==> config.mk <==
export PLATFORM = asap7
export DESIGN_NAME = serial_encoder
export DESIGN_NICKNAME = d
export VERILOG_FILES = /design/src/rtl/serial_encoder.sv
export SDC_FILE = /design/constraint.sdc
export NUM_CORES = 1
export LEC_CHECK = 0
export BUFFER_PORTS_ARGS = -buffer_cell BUFx4_ASAP7_75t_R
export CAP_MARGIN = 20
export CORE_MARGIN = 1.5
export CORE_UTILIZATION = 53
export CORNER = TC
export DETAILED_ROUTE_END_ITERATION = 10
export PLACE_DENSITY = 0.79
export SYNTH_ARGS = -nofsm -noshare
export SYNTH_HDL_FRONTEND = slang
export SYNTH_SLANG_ARGS = --single-unit
==> constraint.sdc <==
# times in ps, capacitances in fF
create_clock -name clk_i -period 320 [get_ports clk_i]
set_clock_uncertainty 15 [all_clocks]
set_input_delay 64 -clock clk_i [delete_from_list [all_inputs] [get_ports clk_i]]
set_output_delay 64 -clock clk_i [all_outputs]
set_load 3 [all_outputs]
==> src/rtl/serial_encoder.sv <==
// Multi-hot to serial binary-index encoder: emits one index beat per set bit of an accepted vector.
// Build option: define SERIAL_ENCODER_MSB_FIRST_EN to emit indices highest-first instead of lowest-first.
module serial_encoder #(
  parameter int NUM_WIRE = 5
) (
  input  logic                        clk_i,
  input  logic                        arst_i,
  input  logic [NUM_WIRE-1:0]         d_i,
  input  logic                        d_valid_i,
  output logic                        d_ready_o,
  output logic [$clog2(NUM_WIRE)-1:0] a_o,
  output logic                        a_valid_o,
  input  logic                        a_ready_i,
  output logic                        a_last_o
);

  localparam int AW = $clog2(NUM_WIRE);

  typedef enum logic {
    IDLE = 1'b0,
    BUSY = 1'b1
  } state_t;

  state_t              state_reg, state_next;
  logic [NUM_WIRE-1:0] pending_reg, pending_next;
  logic [AW-1:0]       a_o_reg, a_o_next;
  logic                a_valid_reg, a_valid_next;
  logic                a_last_reg, a_last_next;
  logic [NUM_WIRE-1:0] clr_mask;
  logic                in_hs, out_hs;

  // Index of the next bit to serialise from a pending vector.
  function automatic logic [AW-1:0] pick_idx(input logic [NUM_WIRE-1:0] v);
    pick_idx = '0;
`ifdef SERIAL_ENCODER_MSB_FIRST_EN
    for (int i = 0; i < NUM_WIRE; i++)
      if (v[i]) pick_idx = AW'(i);
`else
    for (int i = NUM_WIRE - 1; i >= 0; i--)
      if (v[i]) pick_idx = AW'(i);
`endif
  endfunction

  function automatic logic is_onehot(input logic [NUM_WIRE-1:0] v);
    is_onehot = (v != '0) &&
                ((v & (v - {{(NUM_WIRE-1){1'b0}}, 1'b1})) == '0);
  endfunction

  generate
    for (genvar gi = 0; gi < NUM_WIRE; gi++) begin : g_clr
      assign clr_mask[gi] = (a_o_reg == AW'(gi));
    end
  endgenerate

  assign in_hs  = d_valid_i && (state_reg == IDLE);
  assign out_hs = a_valid_reg && a_ready_i;

  // Outputs are precomputed from the next pending value so they leave the block straight from flops.
  always_comb begin
    state_next   = state_reg;
    pending_next = pending_reg;
    if (state_reg == IDLE) begin
      if (in_hs && (d_i != '0)) begin
        pending_next = d_i;
        state_next   = BUSY;
      end
    end else if (out_hs) begin
      pending_next = pending_reg & ~clr_mask;
      if (a_last_reg) begin
        pending_next = '0;
        state_next   = IDLE;
      end
    end
    a_valid_next = (state_next == BUSY);
    a_o_next     = a_valid_next ? pick_idx(pending_next) : '0;
    a_last_next  = a_valid_next && is_onehot(pending_next);
  end

  always_ff @(posedge clk_i or posedge arst_i) begin
    if (arst_i) begin
      state_reg   <= IDLE;
      pending_reg <= '0;
      a_o_reg     <= '0;
      a_valid_reg <= 1'b0;
      a_last_reg  <= 1'b0;
    end else begin
      state_reg   <= state_next;
      pending_reg <= pending_next;
      a_o_reg     <= a_o_next;
      a_valid_reg <= a_valid_next;
      a_last_reg  <= a_last_next;
    end
  end

  assign d_ready_o = (state_reg == IDLE);
  assign a_o       = a_o_reg;
  assign a_valid_o = a_valid_reg;
  assign a_last_o  = a_last_reg;

endmodule

==> impl_results.md <==
- Starting Density: 0.580
- Horiz. Die Dim: 7.12 µm
- Final Hold Fails: 0
- Row count: 14
- 1st-pass router iterations: 4
- Minimum clock period: 302 ps
- Drt via density: 5.80
- Layout cell share with drive strength beyond 1: 0.495
- Clock network fraction of total power: 0.129
- Max Slew Vio Count: 0
- Mapped Avg Cell Area: 0.134 µm²
- Reg clk slew, reported paths: 19 ps
- Critical path launch point type: register
- CTS Sinks: 10
- Status: finished, final reports clean
- First-pass GRT wire length: 324 µm
- CP endpoint kind: register
- Internal power: 0.157 mW
- DRC viols: 0
- CTS root buffer: BUFx2
- Total core area: 15.5 µm²
- Peak Freq: 3310 MHz
- Post-DR wirelength/cell: 1.50 µm
- Fin crit share: 0.943
- Worst-skew pair later-pin latency: 40 ps
- Pwr/cell area: 19600 mW/mm²
- Register share of total power: 0.263
- CTS resizes: 0
- Final non-filler cell area: 12.8 µm²
- Clock Tree Buf Depth: 2
- Area contributors post-synth: DFFASRHQNx1 (42%), AND2x2 (6.8%), NAND2x1 (6.8%), OA21x2 (6.8%), AND4x1 (4.5%)
- VDD IR max: 0.00475 V
- Worst slew pin tran: 81.4 ps
- Port Buffer Count: 14
- Vias in the first global route: 781
- DR vias: 760
- Post-CTS Setup Bufs: 0
- # hold bufs at CTS: 0
- Worst setup path category: reg2reg
- DRT Wirelength: 197 µm
- WL M4: 10 µm
- CP Data Required Time: 327 ps
- P_sw: 0.0935 mW
- Die H: 7.12 µm
- Final setup viols: 0
- Sequential area share after synthesis: 0.421
- DRT M2 WL: 68 µm
- Final std cells w/o fill: 131
- Remaining Overflow, GRT: 0
- Ys async rst share: 1.00
- M3 WL: 96 µm
- Tot GR Track Use: 0.0516
- Fin Setup TNS: 0 ps
- Area leader, netlist: DFFASRHQNx1
- H-tree depth: 1
- CTS tree: built
- Detailed router's first-iteration violation count: 34
- RD Place Congestion: 0.543
- Diodes inserted: 0
- Ports: 15
- Yosys reg bits: 10
- Gate power share: 0.608
- Syn Inst Count: 67
- Worst slew margin: 0.746
- Pleak: 9.44 nW
- Mapped cell area: 9.00 µm²
- Final nets: 113
- CTS Buf Count: 3
- DRT antenna net count: 0
- Placement Setup Slack: -18.4 ps
- Crit path DAT: 309 ps
- Most used DFF post-synth: DFFASRHQNx1
- Net Sw Frac: 0.372
- DP Cell Count: 127
- Detailed Place HPWL: 165 µm
- Die area: 50.7 µm²
- RSZ-0062 raised after global routing: no
- Synthesis warning total: 1
- Max-cap violations: 0
- Worst setup margin: 18.3 ps
- Unique masters post-synth: 21
- Largest net degree at the start of global routing: 11
- CP Max Fanout: 5
- Most frequent cell after synthesis: DFFASRHQNx1
- Max reg flops: 5
- Post-synth top area share: 0.421
- Area Overhead vs Synth: 42.5%
- Placed Area: 12.4 µm²
- Post-synth top cells: DFFASRHQNx1 (10), AND2x2 (7), INVx1 (7), NAND2x1 (7), OA21x2 (6)
- Worst Hold Class: in2async
-- per-layer routing --
layer,global-route usage,part of all wire
M6,0,0
M7,0,0
M3,0.102,0.49
M2,0.0930,0.35
M4,0.0117,0.051
M5,0.0466,0.11
-- worst paths after layout --
check | slack (ps) | startpoint | cells after the start | endpoint
min reg2reg | 60 | pending_reg[4] | 2 | pending_reg[4]
max in group asynchronous | 238 | arst_i | 2 | a_o[2]
max | 18 | a_valid_o | 6 | a_last_o
max reg2reg | 18 | a_valid_o | 6 | a_last_o
min | 31 | arst_i | 2 | pending_reg[4]
min in group clk_i | 57 | a_ready_i | 3 | a_valid_o
-- layout by cell type (no fill, tap or decap), types with 2 or more instances in the layout --
master        n
OA21x2        6
BUFx3         9
DFFASRHQNx1  10
AND2x2        7
INVx1         7
BUFx4        14
NAND2x1       7
AO21x1        3
AND3x1        4
AND4x1        4
OA211x2       2
TIEHIx1      10
BUFx2         3
OA22x2        2
OR4x1         2
INVx2         4
-- worst max-delay path, stage by stage (launching register included) --
cell and delay (ps):
DFFASRHQNx1 76, AO21x2 40, OR3x1 30, OA211x2 46, INVx2 13, AND4x1 33
OA31x2 30
-- through the flow --
stage | power, mW | utilization | hold WS (ps)
2_1_floorplan | 0.178 | - | 48.6
3_3_place_gp | 0.215 | 0.801 | 60.3
3_5_place_dp | 0.218 | 0.801 | 60.2
4_1_cts | 0.250 | 0.826 | 31.6
5_1_grt | 0.259 | 0.826 | 30.4
6_report | 0.251 | 0.826 | 31.4
-- cell type report --
class	instances	area [µm²]
timing repair buffer	23	2.22
inverter	11	0.539
tap	28	0.816
sequential	10	3.79
clock buffer	4	0.394
fill	85	2.70
multi-input combinational	45	4.62
tie	10	0.437
-- kinds of logic after synthesis --
| group | after synthesis | share of synthesized area |
|---|---|---|
| flops | 10 | 0.421 |
| simple gates | 27 | 0.276 |
| buf+inv | 11 | 0.0600 |
| xor+xnor | 1 | 0.0178 |
| compound gates | 17 | 0.220 |
| other cells | 1 | 0.00486 |
-- power groups by stage --
| stage | Sequential, mW | Clock [mW] | Combinational (mW) |
|---|---|---|---|
| detailed placement | 0.0668 | 0 | 0.151 |
| global placement | 0.0663 | 0 | 0.149 |
| CTS | 0.0658 | 0.0328 | 0.152 |
| floorplan | 0.0666 | 0 | 0.111 |
| finish | 0.0660 | 0.0324 | 0.152 |
| global route | 0.0667 | 0.0344 | 0.158 |
(Power assumes the default switching activity.)
